`src/rtl/pcs1x_rx_blocklock.sv`:
```
// 64b/66b receive block aligner for one PCS1x lane: sync-header hunt, lock, slip.
// Define BLOCKLOCK_ERRCNT_EN to add the saturating bad-header counter.
module pcs1x_rx_blocklock #(
    parameter int LOCK_CNT  = 64,
    parameter int WIN_CNT   = 64,
    parameter int BAD_MAX   = 16,
    parameter int SLIP_WAIT = 2
) (
    input  logic        clkpma_rx,
    input  logic        reset_n_rx,
    input  logic        in_enable,
    input  logic        in_rxdata_en,
    input  logic [65:0] in_rxdata,
    output logic [65:0] out_rxblock,
    output logic        out_rxblock_valid,
    output logic        out_block_lock,
    output logic [6:0]  out_slip_offset,
    input  logic        in_clr_errcnt,
    output logic [15:0] out_bad_hdr_cnt
);
    localparam int SW = $clog2(LOCK_CNT + 1);
    localparam int WW = $clog2(WIN_CNT + 1);
    localparam int BW = $clog2(BAD_MAX + 1);
    localparam int AW = $clog2(SLIP_WAIT + 2);

    localparam logic [SW-1:0] SH_LAST   = SW'(LOCK_CNT - 1);
    localparam logic [WW-1:0] WIN_LAST  = WW'(WIN_CNT);
    localparam logic [BW-1:0] BAD_LIM   = BW'(BAD_MAX);
    localparam logic [AW-1:0] WAIT_LAST = AW'(SLIP_WAIT - 1);
    localparam logic [6:0]    OFF_MAX   = 7'd65;

    typedef enum logic [1:0] {
        ST_HUNT   = 2'd0,
        ST_WAIT   = 2'd1,
        ST_LOCKED = 2'd2
    } state_t;

    state_t          state_q, state_d;
    logic [SW-1:0]   sh_cnt_q, sh_cnt_d;
    logic [WW-1:0]   win_cnt_q, win_cnt_d, win_inc;
    logic [BW-1:0]   bad_cnt_q, bad_cnt_d, bad_inc;
    logic [AW-1:0]   wait_cnt_q, wait_cnt_d;
    logic [6:0]      offset_q, offset_d;
    logic [65:0]     prev_q, prev_d;
    logic [65:0]     rxblock_q, rxblock_d;
    logic            valid_q, valid_d;

    logic [131:0]    cat;
    logic [65:0]     aligned;
    logic            hdr_ok;
    logic            slip;
    logic            win_end;
    logic            bad_trip;

    // Previous word sits in the low half, so offset 0 selects the older word.
    assign cat      = {in_rxdata, prev_q};
    assign aligned  = 66'(cat >> offset_q);
    assign hdr_ok   = aligned[1] ^ aligned[0];
    assign win_inc  = win_cnt_q + WW'(1);
    assign bad_inc  = bad_cnt_q + BW'(!hdr_ok);
    assign win_end  = (win_inc == WIN_LAST);
    assign bad_trip = (bad_inc == BAD_LIM);

    // State register
    always_ff @(posedge clkpma_rx or negedge reset_n_rx) begin
        if (!reset_n_rx) state_q <= ST_HUNT;
        else             state_q <= state_d;
    end

    // Next state; slip is a one-edge action that lands in WAIT
    always_comb begin
        state_d = state_q;
        slip    = 1'b0;
        if (!in_enable) begin
            state_d = ST_HUNT;
        end else if (in_rxdata_en) begin
            case (state_q)
                ST_HUNT: begin
                    if (!hdr_ok)                  slip    = 1'b1;
                    else if (sh_cnt_q == SH_LAST) state_d = ST_LOCKED;
                end
                ST_WAIT: begin
                    if (wait_cnt_q == WAIT_LAST) state_d = ST_HUNT;
                end
                ST_LOCKED: begin
                    if (bad_trip) slip = 1'b1;
                end
                default: state_d = ST_HUNT;
            endcase
            if (slip) state_d = (SLIP_WAIT == 0) ? ST_HUNT : ST_WAIT;
        end
    end

    // Outputs
    always_comb begin
        out_block_lock    = (state_q == ST_LOCKED);
        out_rxblock_valid = valid_q;
        out_rxblock       = rxblock_q;
        out_slip_offset   = offset_q;
    end

    // Counters and offset advance only on accepted blocks
    always_comb begin
        sh_cnt_d   = sh_cnt_q;
        win_cnt_d  = win_cnt_q;
        bad_cnt_d  = bad_cnt_q;
        wait_cnt_d = wait_cnt_q;
        offset_d   = offset_q;
        if (!in_enable) begin
            sh_cnt_d   = '0;
            win_cnt_d  = '0;
            bad_cnt_d  = '0;
            wait_cnt_d = '0;
        end else if (in_rxdata_en) begin
            if (slip) begin
                sh_cnt_d   = '0;
                win_cnt_d  = '0;
                bad_cnt_d  = '0;
                wait_cnt_d = '0;
                offset_d   = (offset_q >= OFF_MAX) ? 7'd0 : offset_q + 7'd1;
            end else begin
                case (state_q)
                    ST_HUNT:
                        sh_cnt_d = (sh_cnt_q == SH_LAST) ? '0 : sh_cnt_q + SW'(1);
                    ST_WAIT:
                        wait_cnt_d = (wait_cnt_q == WAIT_LAST) ? '0 : wait_cnt_q + AW'(1);
                    ST_LOCKED: begin
                        // Last block of a window has already been counted in bad_inc.
                        if (win_end) begin
                            win_cnt_d = '0;
                            bad_cnt_d = '0;
                        end else begin
                            win_cnt_d = win_inc;
                            bad_cnt_d = bad_inc;
                        end
                    end
                    default: ;
                endcase
            end
        end
    end

    always_comb begin
        prev_d    = in_rxdata_en ? in_rxdata : prev_q;
        rxblock_d = in_rxdata_en ? aligned : rxblock_q;
        valid_d   = in_rxdata_en & in_enable;
    end

    always_ff @(posedge clkpma_rx or negedge reset_n_rx) begin
        if (!reset_n_rx) begin
            sh_cnt_q   <= '0;
            win_cnt_q  <= '0;
            bad_cnt_q  <= '0;
            wait_cnt_q <= '0;
            offset_q   <= '0;
            prev_q     <= '0;
            rxblock_q  <= '0;
            valid_q    <= 1'b0;
        end else begin
            sh_cnt_q   <= sh_cnt_d;
            win_cnt_q  <= win_cnt_d;
            bad_cnt_q  <= bad_cnt_d;
            wait_cnt_q <= wait_cnt_d;
            offset_q   <= offset_d;
            prev_q     <= prev_d;
            rxblock_q  <= rxblock_d;
            valid_q    <= valid_d;
        end
    end

`ifdef BLOCKLOCK_ERRCNT_EN
    logic [15:0] errcnt_q, errcnt_d;

    // Clear beats a same-cycle increment; loss of lock leaves the count alone.
    always_comb begin
        errcnt_d = errcnt_q;
        if (in_clr_errcnt)
            errcnt_d = '0;
        else if (in_enable && in_rxdata_en && state_q == ST_LOCKED && !hdr_ok
                 && errcnt_q != 16'hFFFF)
            errcnt_d = errcnt_q + 16'd1;
    end

    always_ff @(posedge clkpma_rx or negedge reset_n_rx) begin
        if (!reset_n_rx) errcnt_q <= '0;
        else             errcnt_q <= errcnt_d;
    end

    assign out_bad_hdr_cnt = errcnt_q;
`else
    logic unused_clr;
    assign unused_clr      = in_clr_errcnt;
    assign out_bad_hdr_cnt = '0;
`endif

endmodule

```
`config.mk`:
```
export PLATFORM = ihp-sg13g2
export DESIGN_NAME = pcs1x_rx_blocklock
export DESIGN_NICKNAME = d
export VERILOG_FILES = /design/src/rtl/pcs1x_rx_blocklock.sv
export SDC_FILE = /design/constraint.sdc
export NUM_CORES = 1
export LEC_CHECK = 0
export ABC_AREA = 1
export BUFFER_PORTS_ARGS = -buffer_cell sg13g2_buf_2
export CAP_MARGIN = 20
export CORE_MARGIN = 35
export CORE_UTILIZATION = 50
export CTS_BUF_LIST = sg13g2_buf_2 sg13g2_buf_4 sg13g2_buf_8
export DETAILED_ROUTE_END_ITERATION = 10
export PLACE_DENSITY_LB_ADDON = 0.3
export SYNTH_ARGS = -nofsm -noshare
export SYNTH_HDL_FRONTEND = slang
export SYNTH_SLANG_ARGS = --single-unit
```
`constraint.sdc`:
```
create_clock -name clkpma_rx -period 6.7 [get_ports clkpma_rx]
set_input_delay 0.67 -clock clkpma_rx [delete_from_list [all_inputs] [get_ports clkpma_rx]]
set_output_delay 0.67 -clock clkpma_rx [all_outputs]
set_load 0.03 [all_outputs]
```
==> After elaboration in Yosys (flattened, before gate mapping) <==
Index checks and enable logic that the tools add are counted.
{ "totals": {"regBits": 163, "output_inout_bits": 91, "wordCells": 74, "in_bits": 71} }
{ "classes": {"reduce_logical": 7, "eq_ne": 14, "muxes": 35, "n_bitwise": 2, "n_lt_le_gt_ge": 1, "n_shift": 1, "addsub": 5} }
{ "op_table": {"columns": ["operator", "n"], "rows": [
  ["$shr A132 B7 Y66", 1],
  ["$mux W7", 11],
  ["$mux W5", 5],
  ["$mux W2", 11],
  ["$add A7 B1 Y7 const B", 3],
  ["$ne A4 B4 Y1 const B", 3],
  ["$ne A3 B1 Y1 const B", 3],
  ["$eq A7 B6 Y1 const B", 1],
  ["$eq A7 B7 Y1 const B", 1],
  ["$ge A7 B7 Y1 const B", 1],
  ["$mux W1", 6],
  ["$pmux W2 S3", 1],
  ["$reduce_and A2 Y1", 3],
  ["$add A5 B1 Y5", 1],
  ["$eq A5 B5 Y1 const B", 1],
  ["$reduce_and A5 Y1", 1],
  ["$eq A2 B1 Y1 const B", 2],
  ["$ne A3 B2 Y1 const B", 1],
  ["$reduce_and A3 Y1", 1],
  ["$add A2 B1 Y2 const B", 1],
  ["$eq A2 B2 Y1 const B", 1],
  ["$logic_not A2 Y1", 1],
  ["$ne A2 B1 Y1 const B", 1],
  ["$pmux W1 S2", 1],
  ["3 further kinds", 3]
]} }

==> Depth between registers and ports, before layout <==
Gate-level depths: netlist of run 1.
{ "depth": {"ltp_word": 14, "mapped_depth": 29, "ltp_nobuf": 25} }

==> Worst setup path after synthesis of run 1 <==
OpenSTA, ideal clock, no wires.
{ "synth_path": {"path_type": "input to register", "start": "in in_rxdata[37]", "end": "reg bad_cnt_q[0]", "path_slack_ns": 4.337, "t_required_ns": 6.581, "path_buffers": 1, "arrival_ns": 2.244, "cell_stages": 22, "cell_sequence": "nand2_1 nand2_1 inv_2 nand2_1 nand3_1 nand3_1 nand3_1 nand3_1 nand2_2 nand2_1 nand2_2 nand2_2 nand2_2 nand4_1 nor2b_2 xor2_1 nand2_2 nand3_1 nand2_2 buf_8 nand3_1 nand2_2"} }
{ "synth_via": {"elab_chain_cells": 14, "elab_cells_between_ends": 19, "cone_classes": "add/sub (1); eq/ne (2); shift (1); mux (12); bitwise (1); reduce/logical (2)"} }
{ "synth_lines": {"columns": ["item", "line", "text"], "rows": [
  ["from (decl)", "13", "input logic [65:0] in_rxdata,"],
  ["$shr A132 B7 Y66 (*)", "57", "assign aligned = 66'(cat >> offset_q);"],
  ["$xor A1 B1 Y1 (*)", "58", "assign hdr_ok = aligned[1] ^ aligned[0];"],
  ["$logic_not A1 Y1", null, null],
  ["$add A5 B1 Y5", "60", "assign bad_inc = bad_cnt_q + BW'(!hdr_ok);"],
  ["$eq A5 B5 Y1", "62", "assign bad_trip = (bad_inc == BAD_LIM);"],
  ["$mux W1", "86", "if (bad_trip) slip = 1'b1;"],
  ["$pmux W1 S2", "77", "case (state_q)"],
  ["$mux W1", "76", "end else if (in_rxdata_en) begin"],
  ["$mux W1", "74", "if (!in_enable) begin"],
  ["$mux W1", "76", null],
  ["$mux W1", "74", null],
  ["$mux W5", "115", "if (slip) begin"],
  ["$mux W5", "114", "end else if (in_rxdata_en) begin"],
  ["$mux W5", "109", "if (!in_enable) begin"],
  ["to (signal assigned)", "162", "bad_cnt_q <= bad_cnt_d;"],
  ["to (decl)", "41", "logic [BW-1:0] bad_cnt_q, bad_cnt_d, bad_inc;"]
]} }
Every way passes the cells marked *; elsewhere a longest branch is shown, timed or not. The select of a mux whose other input is x is not followed.
A chain may end at the register's enable or synchronous reset.

==> Worst setup path after layout of run 1 <==
{ "layout_path": {"start": "reg offset_q[0] (netlist: out_slip_offset[0])", "end": "reg offset_q[2] (netlist: out_slip_offset[2])"} }
{ "layout_via": {"elab_chain_cells": 12, "elab_cells_between_ends": 16, "cone_classes": "add/sub (2); order compare (1); eq/ne (1); shift (1); mux (8); bitwise (1); reduce/logical (2)"} }
{ "layout_lines": {"columns": ["item", "line", "text"], "rows": [
  ["from (decl)", "43", "logic [6:0] offset_q, offset_d;"],
  ["from (signal assigned)", "164", "offset_q <= offset_d;"],
  ["$shr A132 B7 Y66", "57", null],
  ["$xor A1 B1 Y1", "58", null],
  ["$logic_not A1 Y1", null, null],
  ["$add A5 B1 Y5", "60", null],
  ["$eq A5 B5 Y1", "62", null],
  ["$mux W1", "86", null],
  ["$pmux W1 S2", "77", null],
  ["$mux W1", "76", null],
  ["$mux W1", "74", null],
  ["$mux W1", "76", null],
  ["$mux W1", "74", null],
  ["$reduce_and A3 Y1 (no source line)", null, null]
]} }
Parallel ways exist; a longest one is shown, timed or not. The select of a mux whose other input is x is not followed.

==> impl_metrics.yaml, run 1 <==
layout:
  fin_cells: 2736
  layout-area-overhead-vs-synth_pct: 8.41
  final_nets: 2806
  mostFrequentLayoutCells: "sg13g2_nand2_1 (496), sg13g2_nand3_1 (363), sg13g2_buf_1 (289), sg13g2_o21ai_1 (237), sg13g2_a21oi_1 (219)"
  antenna_cells: 0
  post-route-util: 0.553
  final_layout_size_suffix_gt1_frac: 0.0917
  final_common_cell: "sg13g2_nand2_1"
logic_synthesis:
  synth_top_flop_cell: "sg13g2_dfrbpq_1"
  synth.yosys.seq_area_share: 0.279
  synth_cell_type_count: 32
  post_synth_inst_count: 2447
  synthesis_warning_total: 1
  synth.largest_area_cell: "sg13g2_dfrbpq_1"
  yosysTopAreaCellShare: 0.279
  syn_area_um2: 28600
  post_synth.cell_area_avg_um2: 11.7
  yosys-top-cells-area: "sg13g2_dfrbpq_1 (28%), sg13g2_nand2_1 (13%), sg13g2_nand3_1 (12%)"
  ys_ff_latch: 163
drt:
  top_layer_used: "Metal5"
  routedLengthmetal2_um: 38400
  routed-via-count: 18800
  metal4RoutedLength_um: 8910
  drtPass1Iterations: 5
  postRouteWirelength_um: 85000
  via_per_instance_ratio: 6.88
  wl_metal3_um: 37000
  wl_per_cell_um: 31.0
  first_iter_violations: 1747
  drt_drc_violations_left: 0
  route.antenna.remaining_nets: 0
worst_hold_path:
  hold_class: "register to register"
  hold_path_depth: 1
  worst_hold_path.endpoint: "wait_cnt_q[1]"
  hold_start: "wait_cnt_q[1]"
cts:
  clk_pin_slew_worst_paths_ns: 0.04
  cts-htree-levels: 5
  ctsResizeCount: 0
  cts_inserted_buffers: 49
  clock-sinks: 163
  clock_tree.root_cell: "sg13g2_buf_8"
  tritoncts: "built"
  cts_setup_buffers: 0
  cts_hold_buffers: 0
  worst_skew_pair.late_latency_ns: 0.32
  cts_max_path_buffers: 3
placed_design:
  numPlacedInstances: 2684
  detailedPlacementHpwl_um: 72100
  post-place-ws_ns: 3.13
  portBuffers: 144
  routabilityCongestion: 0.637
global_route:
  grt_overflow: 0
  grt_usage: 0.114
  initial_antenna_violation_count: 0
  global_route_wire_length_before_repair_um: 125000
  grt_pass1_vias: 17600
  grt_start_max_net_pins: 17
worst_setup_path:
  crit_path_slowest_cell: "sg13g2_dfrbpq_1"
  cp_data_required_time_ns: 6.89
  critical_path_class: "register to register"
  worst_setup_path_start_kind: "register"
  worstSetupEndpointType: "register"
  critical_path_peak_fanout: 8
  rr_endpoint: "out_slip_offset[2]"
  cpMostUsedCell: "sg13g2_buf_1"
  critPathMaxStageDelay_ns: 0.30
  timing.critical_path.arrival_ns: 3.83
  worst-r2r-cell-count: 25
  regToRegStartpoint: "out_slip_offset[0]"
  reg2reg_setup_slack_ns: 3.06
die:
  placement_rows: 62
  fp.dieW_um: 309
  fp.coreArea_um2: 56000
  fp.dieArea_um2: 95500
  die_h_um: 309
  tap-cell-count: 0
  start_util: 0.510
  io_pins: 162
flow_run:
  maxCapViolCount: 0
timing:
  pins_over_their_fanout_limit: 1
  timing.fmax_mhz: 275
  max_slew.worst_pin.slew_ns: 0.349
  finalClockSkew_ns: 0.0201
  rsz0062_at_grt: "no"
  layout_setup_ws_ns: 3.06
  finalCritPeriodShare: 0.543
  final.min_clock_period_ns: 3.64
  hold_viol_final: 0
  fin_max_slew_vios: 0
  finalSetupViolCount: 0
  slew-limit-headroom: 0.861
  fin_tns_setup_ns: 0
outcome:
  violations_in_the_final_reports: "fanout limit"
  run_status: "complete, but fails checks"
pwr:
  p_leak_nw: 1690
  total_power_mw: 7.63
  p_per_area_nw_per_um2: 246
  vdd_drop_max_mv: 10.6
[metal layers]
layer	up-vias	track usage
Metal3	1196	0.178
Metal4	69	0.0140
Metal2	8672	0.273
Metal1	8898	-
Metal5	-	0.000721
[cell type report]
class,count,area (µm²)
clock inverters,3,16.3
clock buffers,49,1160
multi-input cells,1874,17200
repair buffers,433,3400
tie cells,16,116
flip-flops and latches,163,7990
fillers,3413,25000
inverters,198,1110
[sequential cells by signal, summed over array words and instances (netlist names)]
| signal | cells |
|---|---|
| out_slip_offset | 7 |
| win_cnt_q | 7 |
| out_rxblock_valid | 1 |
| sh_cnt_q | 7 |
| prev_q | 66 |
| wait_cnt_q | 2 |
| bad_cnt_q | 5 |
| out_rxblock | 66 |
| state_q | 2 |
[worst max-delay path: cells and delay by family (launching register included)]
kind,cells,cell delay [ns]
flip-flops,1,0.30
AO/OA/AOI/OAI,2,0.24
AND/OR/NAND/NOR,14,1.52
buffers and inverters,8,1.28
XOR/XNOR,1,0.16
[kinds of logic after synthesis]
family,after synthesis,share of synthesized area
AOI/OAI and AO/OA,568,0.192
and+or+nand+nor,1198,0.342
muxes,102,0.0647
other,1,0.000254
buffers and inverters,409,0.119
xor gates and xnor gates,6,0.00305
DFF,163,0.279
[cells in the mapped netlist (9+ instances only)]
cell and instances:
sg13g2_dfrbpq_1 163, sg13g2_a21oi_1 219, sg13g2_buf_8 25, sg13g2_nor2b_1 9, sg13g2_nand3_1 363, sg13g2_nor2_1 191, sg13g2_buf_2 26, sg13g2_a21o_1 25
sg13g2_o21ai_1 237, sg13g2_buf_1 145, sg13g2_a22oi_1 61, sg13g2_and2_1 16, sg13g2_a221oi_1 24, sg13g2_nor3_1 16, sg13g2_and3_1 15, sg13g2_inv_1 188
sg13g2_mux2_1 102, sg13g2_nand2b_1 40, sg13g2_buf_4 9, sg13g2_nand2_2 43, sg13g2_nand2_1 496
[through the flow]
stage               hold slack (ns)  cell area (µm²)
floorplan                     0.255            28700
global placement              0.266            29800
detailed placement            0.268            29800
CTS                           0.277            31000
global route                  0.293            31000
finish                        0.277            31000
[report_power, final]
part | switching, mW | internal, mW
combinational | 3.45 | 1.54
clock | 0.321 | 0.537
sequential | 0.115 | 1.66
[how the worst max path moves through the flow]
stage                                  start                  to  slack, ns  cells after the start
after floorplan                in_rxdata[37]        bad_cnt_q[0]       4.34                     22
after global placement    out_slip_offset[0]        bad_cnt_q[0]       3.26                     26
after detailed placement  out_slip_offset[0]  out_slip_offset[2]       3.13                     26
after CTS                 out_slip_offset[0]        bad_cnt_q[0]       3.10                     26
after global routing      out_slip_offset[0]        bad_cnt_q[0]       2.68                     26
final                     out_slip_offset[0]  out_slip_offset[2]       3.06                     25
No activity file was read; power rests on OpenSTA's default activity.
==> run 2: changes to the inputs <==
==> constraint.sdc (replaced) <==
create_clock -name clkpma_rx -period 3.1 [get_ports clkpma_rx]
set_input_delay 0.31 -clock clkpma_rx [delete_from_list [all_inputs] [get_ports clkpma_rx]]
set_output_delay 0.31 -clock clkpma_rx [all_outputs]
set_load 0.03 [all_outputs]
==> run 2 against run 1 <==
The flow still finishes with violations (fanout limit). Cell count up 1.6%. Hold slack worse by 0.11 ns. Core utilization is 0.84 points higher. Highest routed layer unchanged.
==> impl_metrics.yaml, run 2 (same netlist as run 1, synthesis figures left out) <==
outcome:
  run_status: "complete, but fails checks"
  violations_in_the_final_reports: "fanout limit"
timing:
  hold_viol_final: 0
  slew-limit-headroom: 0.833
  pins_over_their_fanout_limit: 1
  timing.fmax_mhz: 339
  final.hold.worst_slack_ns: 0.171
  fin_max_slew_vios: 0
  final.min_clock_period_ns: 2.95
  finalClockSkew_ns: 0.00999
  finalSetupViolCount: 0
  max_slew.worst_pin.slew_ns: 0.418
  fin_tns_setup_ns: 0
  finalCritPeriodShare: 0.951
placed_design:
  numPlacedInstances: 2718
  routabilityCongestion: 0.633
  detailedPlacementHpwl_um: 72700
  portBuffers: 144
  place_area_um2: 30200
global_route:
  grt_start_max_net_pins: 17
  gr-usage-metal2: 0.275
  global_route_wire_length_before_repair_um: 126000
  grt_pass1_vias: 17800
  grt_busiest_layer: "Metal2"
  gr-usage-metal3: 0.180
  initial_antenna_violation_count: 0
  grt_overflow: 0
  globalRoutemetal4Util: 0.0111
  grt_usage: 0.115
cts:
  tritoncts: "built"
  cts_inserted_buffers: 49
  cts_max_path_buffers: 3
  clk_pin_slew_worst_paths_ns: 0.03
  cts_hold_buffers: 0
  clock-sinks: 163
  cts-htree-levels: 5
  clock_tree.root_cell: "sg13g2_buf_8"
  worst_skew_pair.late_latency_ns: 0.32
layout:
  final_common_cell: "sg13g2_nand2_1"
  layout-area-overhead-vs-synth_pct: 10.1
  antenna_cells: 0
  final_nets: 2851
  mostFrequentLayoutCells: "sg13g2_nand2_1 (496), sg13g2_nand3_1 (363), sg13g2_buf_1 (304), sg13g2_o21ai_1 (237), sg13g2_a21oi_1 (219)"
  n_fill_cell: 3409
  multi_input_comb_area_um2: 17200
  fin_cells: 2781
  post-route-util: 0.562
  seq_cell_area_um2: 7990
  final_cell_area_um2: 31500
  final_layout_size_suffix_gt1_frac: 0.101
flow_run:
  maxCapViolCount: 0
die:
  fp.dieArea_um2: 95500
  fp.coreArea_um2: 56000
  start_util: 0.510
  fp.dieW_um: 309
  die_h_um: 309
  placement_rows: 62
  io_pins: 162
  tap-cell-count: 0
drt:
  routed-via-count: 19000
  postRouteWirelength_um: 85900
  wl_per_cell_um: 30.9
  via_per_instance_ratio: 6.82
  drt_drc_violations_left: 0
  route.antenna.remaining_nets: 0
  first_iter_violations: 1604
  drtPass1Iterations: 5
worst_hold_path:
  hold_start: "in_rxdata[9]"
  hold_class: "primary input to register"
worst_setup_path:
  cp_data_required_time_ns: 3.28
  critical_path_class: "register to register"
  crit_path_slowest_cell: "sg13g2_dfrbpq_1"
  cpLargestDelayFamily: "simple AND/OR/NAND/NOR gates"
  crit_path_start: "out_slip_offset[0]"
  critical_path_peak_fanout: 8
  critPathMaxStageDelay_ns: 0.24
  worstSetupEndpointType: "register"
  count_of_buffer_and_inverter_cells_on_the_critical_path: 7
  cpMostUsedCell: "sg13g2_nand3_1"
  timing.critical_path.arrival_ns: 3.13
  worst_setup_path_start_kind: "register"
  regToRegStartpoint: "out_slip_offset[0]"
pwr:
  p_per_area_nw_per_um2: 532
  p_sw_frac: 0.507
  p_clk_frac: 0.112
  p_leak_nw: 1660
  internal_power_mw: 8.25
  pwr-share-seq: 0.229
  power.combinational.fraction: 0.660
  vdd_drop_max_mv: 40.0
  power.switching_mw: 8.49
==> run 2: cell count changes in the layout (fill, tap and decap cells not counted) <==
cell          change
sg13g2_buf_2     +22
sg13g2_buf_4      +3
sg13g2_buf_8      +5
sg13g2_buf_1     +15
==> run 2: path summary, 6_finish.rpt <==
check | to | slack [ns] | depth (start not counted)
worst max-delay path | win_cnt_q[5] | 0.15 | 25
worst min-delay path | prev_q[9] | 0.17 | 3
worst max register to register | win_cnt_q[5] | 0.15 | 25
worst min register to register | wait_cnt_q[1] | 0.28 | 1
max in group asynchronous | prev_q[48] | 1.90 | 5
min in group asynchronous | out_rxblock[5] | 0.24 | 1
==> run 2: cell type report <==
class | count | area share
clock inverters | 3 | 0.000519
multi-input cells | 1874 | 0.547
inverters | 198 | 0.0352
tie cells | 16 | 0.00369
flip-flops and latches | 163 | 0.254
repair buffers | 478 | 0.123
clock buffers | 49 | 0.0367
==> run 2: metrics by stage <==
stage | total power [mW] | worst slack, ns
4_1_cts | 16.4 | 0.112
6_report | 16.7 | 0.152
5_1_grt | 17.8 | -0.0462
3_5_place_dp | 14.5 | 0.125
3_3_place_gp | 14.3 | 0.226
2_1_floorplan | 11.2 | 0.755
==> run 2: timing repair <==
item,4_1_cts,5_1_grt
resized for setup,0,7
endpoints found under the setup margin,0,23
setup buffers,0,11
==> run 2: layer usage <==
layer | up-vias | routed length [µm] | share of wire
Metal1 | 8995 | - | -
Metal4 | 46 | 8840 | 0.10
Metal2 | 8737 | 39300 | 0.46
Metal5 | - | 638 | 0.0074
Metal3 | 1189 | 37200 | 0.43
==> run 2: power groups by stage <==
stage	registers, mW	logic [mW]	clock network, mW
6_report	3.83	11.0	1.87
2_1_floorplan	4.19	7.00	0
5_1_grt	3.88	11.9	1.97
3_5_place_dp	3.86	10.6	0
4_1_cts	3.84	10.7	1.88
3_3_place_gp	3.84	10.5	0
==> run 2: worst min-delay path, delay by kind of cell <==
kind                   cells  cell delay, ns
AND/OR/NAND/NOR            1            0.04
AO/OA/AOI/OAI              1            0.04
buffers and inverters      1            0.07
==> run 3: changes to the inputs <==
==> constraint.sdc (replaced) <==
create_clock -name clkpma_rx -period 3.08 [get_ports clkpma_rx]
set_input_delay 0.308 -clock clkpma_rx [delete_from_list [all_inputs] [get_ports clkpma_rx]]
set_output_delay 0.308 -clock clkpma_rx [all_outputs]
set_load 0.03 [all_outputs]
==> run 3 against run 2 <==
The flow still finishes with violations (fanout limit). Sequential power grew 1%. Clock-buffer cell count unchanged. Cell count is 0.58% lower. Power is 1.0% higher. Via count rose by 1.2%. Critical endpoint is now out_slip_offset[3]. Highest routed layer unchanged.
==> impl_metrics.yaml, run 3 (same netlist as run 1, synthesis figures left out) <==
pwr:
  vdd_drop_max_mv: 36.1
  p_per_area_nw_per_um2: 539
  total_power_mw: 16.9
  power.combinational.fraction: 0.658
  p_leak_nw: 1660
  p_sw_frac: 0.510
  pwr-share-seq: 0.229
  internal_power_mw: 8.28
  power.switching_mw: 8.63
  p_clk_frac: 0.113
layout:
  fin_cells: 2765
  mostFrequentLayoutCells: "sg13g2_nand2_1 (496), sg13g2_nand3_1 (363), sg13g2_buf_1 (290), sg13g2_o21ai_1 (237), sg13g2_a21oi_1 (219)"
  layout-area-overhead-vs-synth_pct: 9.68
  seq_cell_area_um2: 7990
  antenna_cells: 0
  final_layout_size_suffix_gt1_frac: 0.101
  final_nets: 2835
  final_common_cell: "sg13g2_nand2_1"
  n_fill_cell: 3416
  multi_input_comb_area_um2: 17200
  final_cell_area_um2: 31400
  post-route-util: 0.560
outcome:
  violations_in_the_final_reports: "fanout limit"
  run_status: "complete, but fails checks"
die:
  placement_rows: 62
  io_pins: 162
  fp.dieArea_um2: 95500
  fp.dieW_um: 309
  tap-cell-count: 0
  fp.coreArea_um2: 56000
  die_h_um: 309
  start_util: 0.510
worst_setup_path:
  cp_data_required_time_ns: 3.28
  crit_path_start: "out_slip_offset[0]"
  regToRegStartpoint: "out_slip_offset[0]"
  reg2reg_setup_slack_ns: 0.21
  worstSetupEndpointType: "register"
  rr_endpoint: "out_slip_offset[3]"
  worst_setup_path_start_kind: "register"
  critical_path_class: "register to register"
  critical_path_peak_fanout: 8
  capturing_instance_or_port_of_the_critical_path: "out_slip_offset[3]"
  timing.critical_path.arrival_ns: 3.08
  worst-r2r-cell-count: 23
cts:
  tritoncts: "built"
  clock-sinks: 163
  cts_max_path_buffers: 3
  cts-htree-levels: 5
  cts_inserted_buffers: 49
  worst_skew_pair.late_latency_ns: 0.32
  clock_tree.root_cell: "sg13g2_buf_8"
  clk_pin_slew_worst_paths_ns: 0.04
global_route:
  grt_usage: 0.116
  grt_start_max_net_pins: 17
  initial_antenna_violation_count: 0
  grt_overflow: 0
  global_route_wire_length_before_repair_um: 127000
  grt_pass1_vias: 17700
drt:
  routed-via-count: 19200
  drtPass1Iterations: 5
  via_per_instance_ratio: 6.94
  drt_drc_violations_left: 0
  wl_metal3_um: 37900
  metal4RoutedLength_um: 8780
  postRouteWirelength_um: 87200
  route.antenna.remaining_nets: 0
  routedLengthmetal2_um: 39900
  wl_per_cell_um: 31.5
  first_iter_violations: 1691
timing:
  fin_tns_setup_ns: 0
  slew-limit-headroom: 0.849
  finalSetupViolCount: 0
  pins_over_their_fanout_limit: 1
  timing.fmax_mhz: 348
  final.min_clock_period_ns: 2.87
  finalClockSkew_ns: 0.0151
  hold_viol_final: 0
  finalCritPeriodShare: 0.933
  max_slew.worst_pin.slew_ns: 0.378
  fin_max_slew_vios: 0
worst_hold_path:
  hold_class: "primary input to register"
placed_design:
  place_area_um2: 30100
  detailedPlacementHpwl_um: 73400
  numPlacedInstances: 2706
  portBuffers: 144
  routabilityCongestion: 0.648
flow_run:
  maxCapViolCount: 0
[run 3: changes by cell type in the layout (fill, tap and decap cells not counted)]
cell	change
sg13g2_dfrbpq_1	-1
sg13g2_buf_1	-14
sg13g2_buf_4	+2
sg13g2_dfrbpq_2	+1
sg13g2_buf_2	-4
[run 3: what timing repair did]
action | in CTS | in global routing
hold buffers | 0 | 0
setup endpoints to repair | 0 | 30
resized for setup | 0 | 5
endpoints found under the hold margin | 0 | 0
setup buffers | 0 | 7
[run 3: metal layers]
| layer | global-route usage | vias up | part of all wire |
|---|---|---|---|
| Metal5 | 0.000325 | - | 0.0061 |
| Metal4 | 0.0115 | 47 | 0.10 |
| Metal3 | 0.182 | 1260 | 0.44 |
| Metal2 | 0.280 | 8948 | 0.46 |
| Metal1 | - | 8942 | - |
[run 3: layout make-up]
cell class / instances / share of cell area
sequential: 163 / 0.255
multi-input combinational: 1874 / 0.549
inverter: 198 / 0.0353
timing repair buffer: 462 / 0.120
clock buffer: 49 / 0.0369
clock inverter: 3 / 0.000521
tie: 16 / 0.00370
[run 3: worst min-delay path by stage]
stage                  startpoint       endpoint  cells after the start
floorplan             sh_cnt_q[6]    sh_cnt_q[6]                      2
global placement    wait_cnt_q[1]  wait_cnt_q[1]                      1
detailed placement    sh_cnt_q[6]    sh_cnt_q[6]                      2
CTS                  in_rxdata[9]      prev_q[9]                      3
global route         in_rxdata[9]      prev_q[9]                      3
finish               in_rxdata[5]      prev_q[5]                      3
[run 3: power groups by stage]
stage          logic (mW)  clock network (mW)  registers (mW)
6_report             11.1                1.91            3.87
3_5_place_dp         10.7                   0            3.90
2_1_floorplan        7.05                   0            4.22
5_1_grt              11.9                2.01            3.92
4_1_cts              10.7                1.92            3.88
3_3_place_gp         10.5                   0            3.88
[run 3: worst max-delay path, stage by stage, from the launching register on]
cell	delay [ns]
sg13g2_dfrbpq_2	0.25
sg13g2_buf_2	0.13
sg13g2_buf_2	0.14
sg13g2_buf_2	0.14
sg13g2_buf_2	0.13
sg13g2_nand2_1	0.10
sg13g2_nand3_1	0.12
sg13g2_nand3_1	0.15
sg13g2_nand3_1	0.09
sg13g2_nand3_1	0.14
sg13g2_nand3_1	0.12
sg13g2_nand3_1	0.12
sg13g2_nand2_2	0.07
sg13g2_nand2_2	0.07
sg13g2_nand2_2	0.06
sg13g2_nand4_1	0.10
sg13g2_buf_2	0.12
sg13g2_nor2b_2	0.06
sg13g2_xor2_1	0.15
sg13g2_nand2_2	0.11
sg13g2_a21oi_2	0.13
sg13g2_buf_4	0.15
sg13g2_o21ai_1	0.06
sg13g2_nor2b_1	0.08
[run 3: per-stage QoR]
stage	hold WS (ns)	setup slack [ns]
floorplan	0.255	0.735
global placement	0.267	0.264
detailed placement	0.269	0.0178
CTS	0.148	0.00323
global route	0.142	-0.000239
finish	0.175	0.205
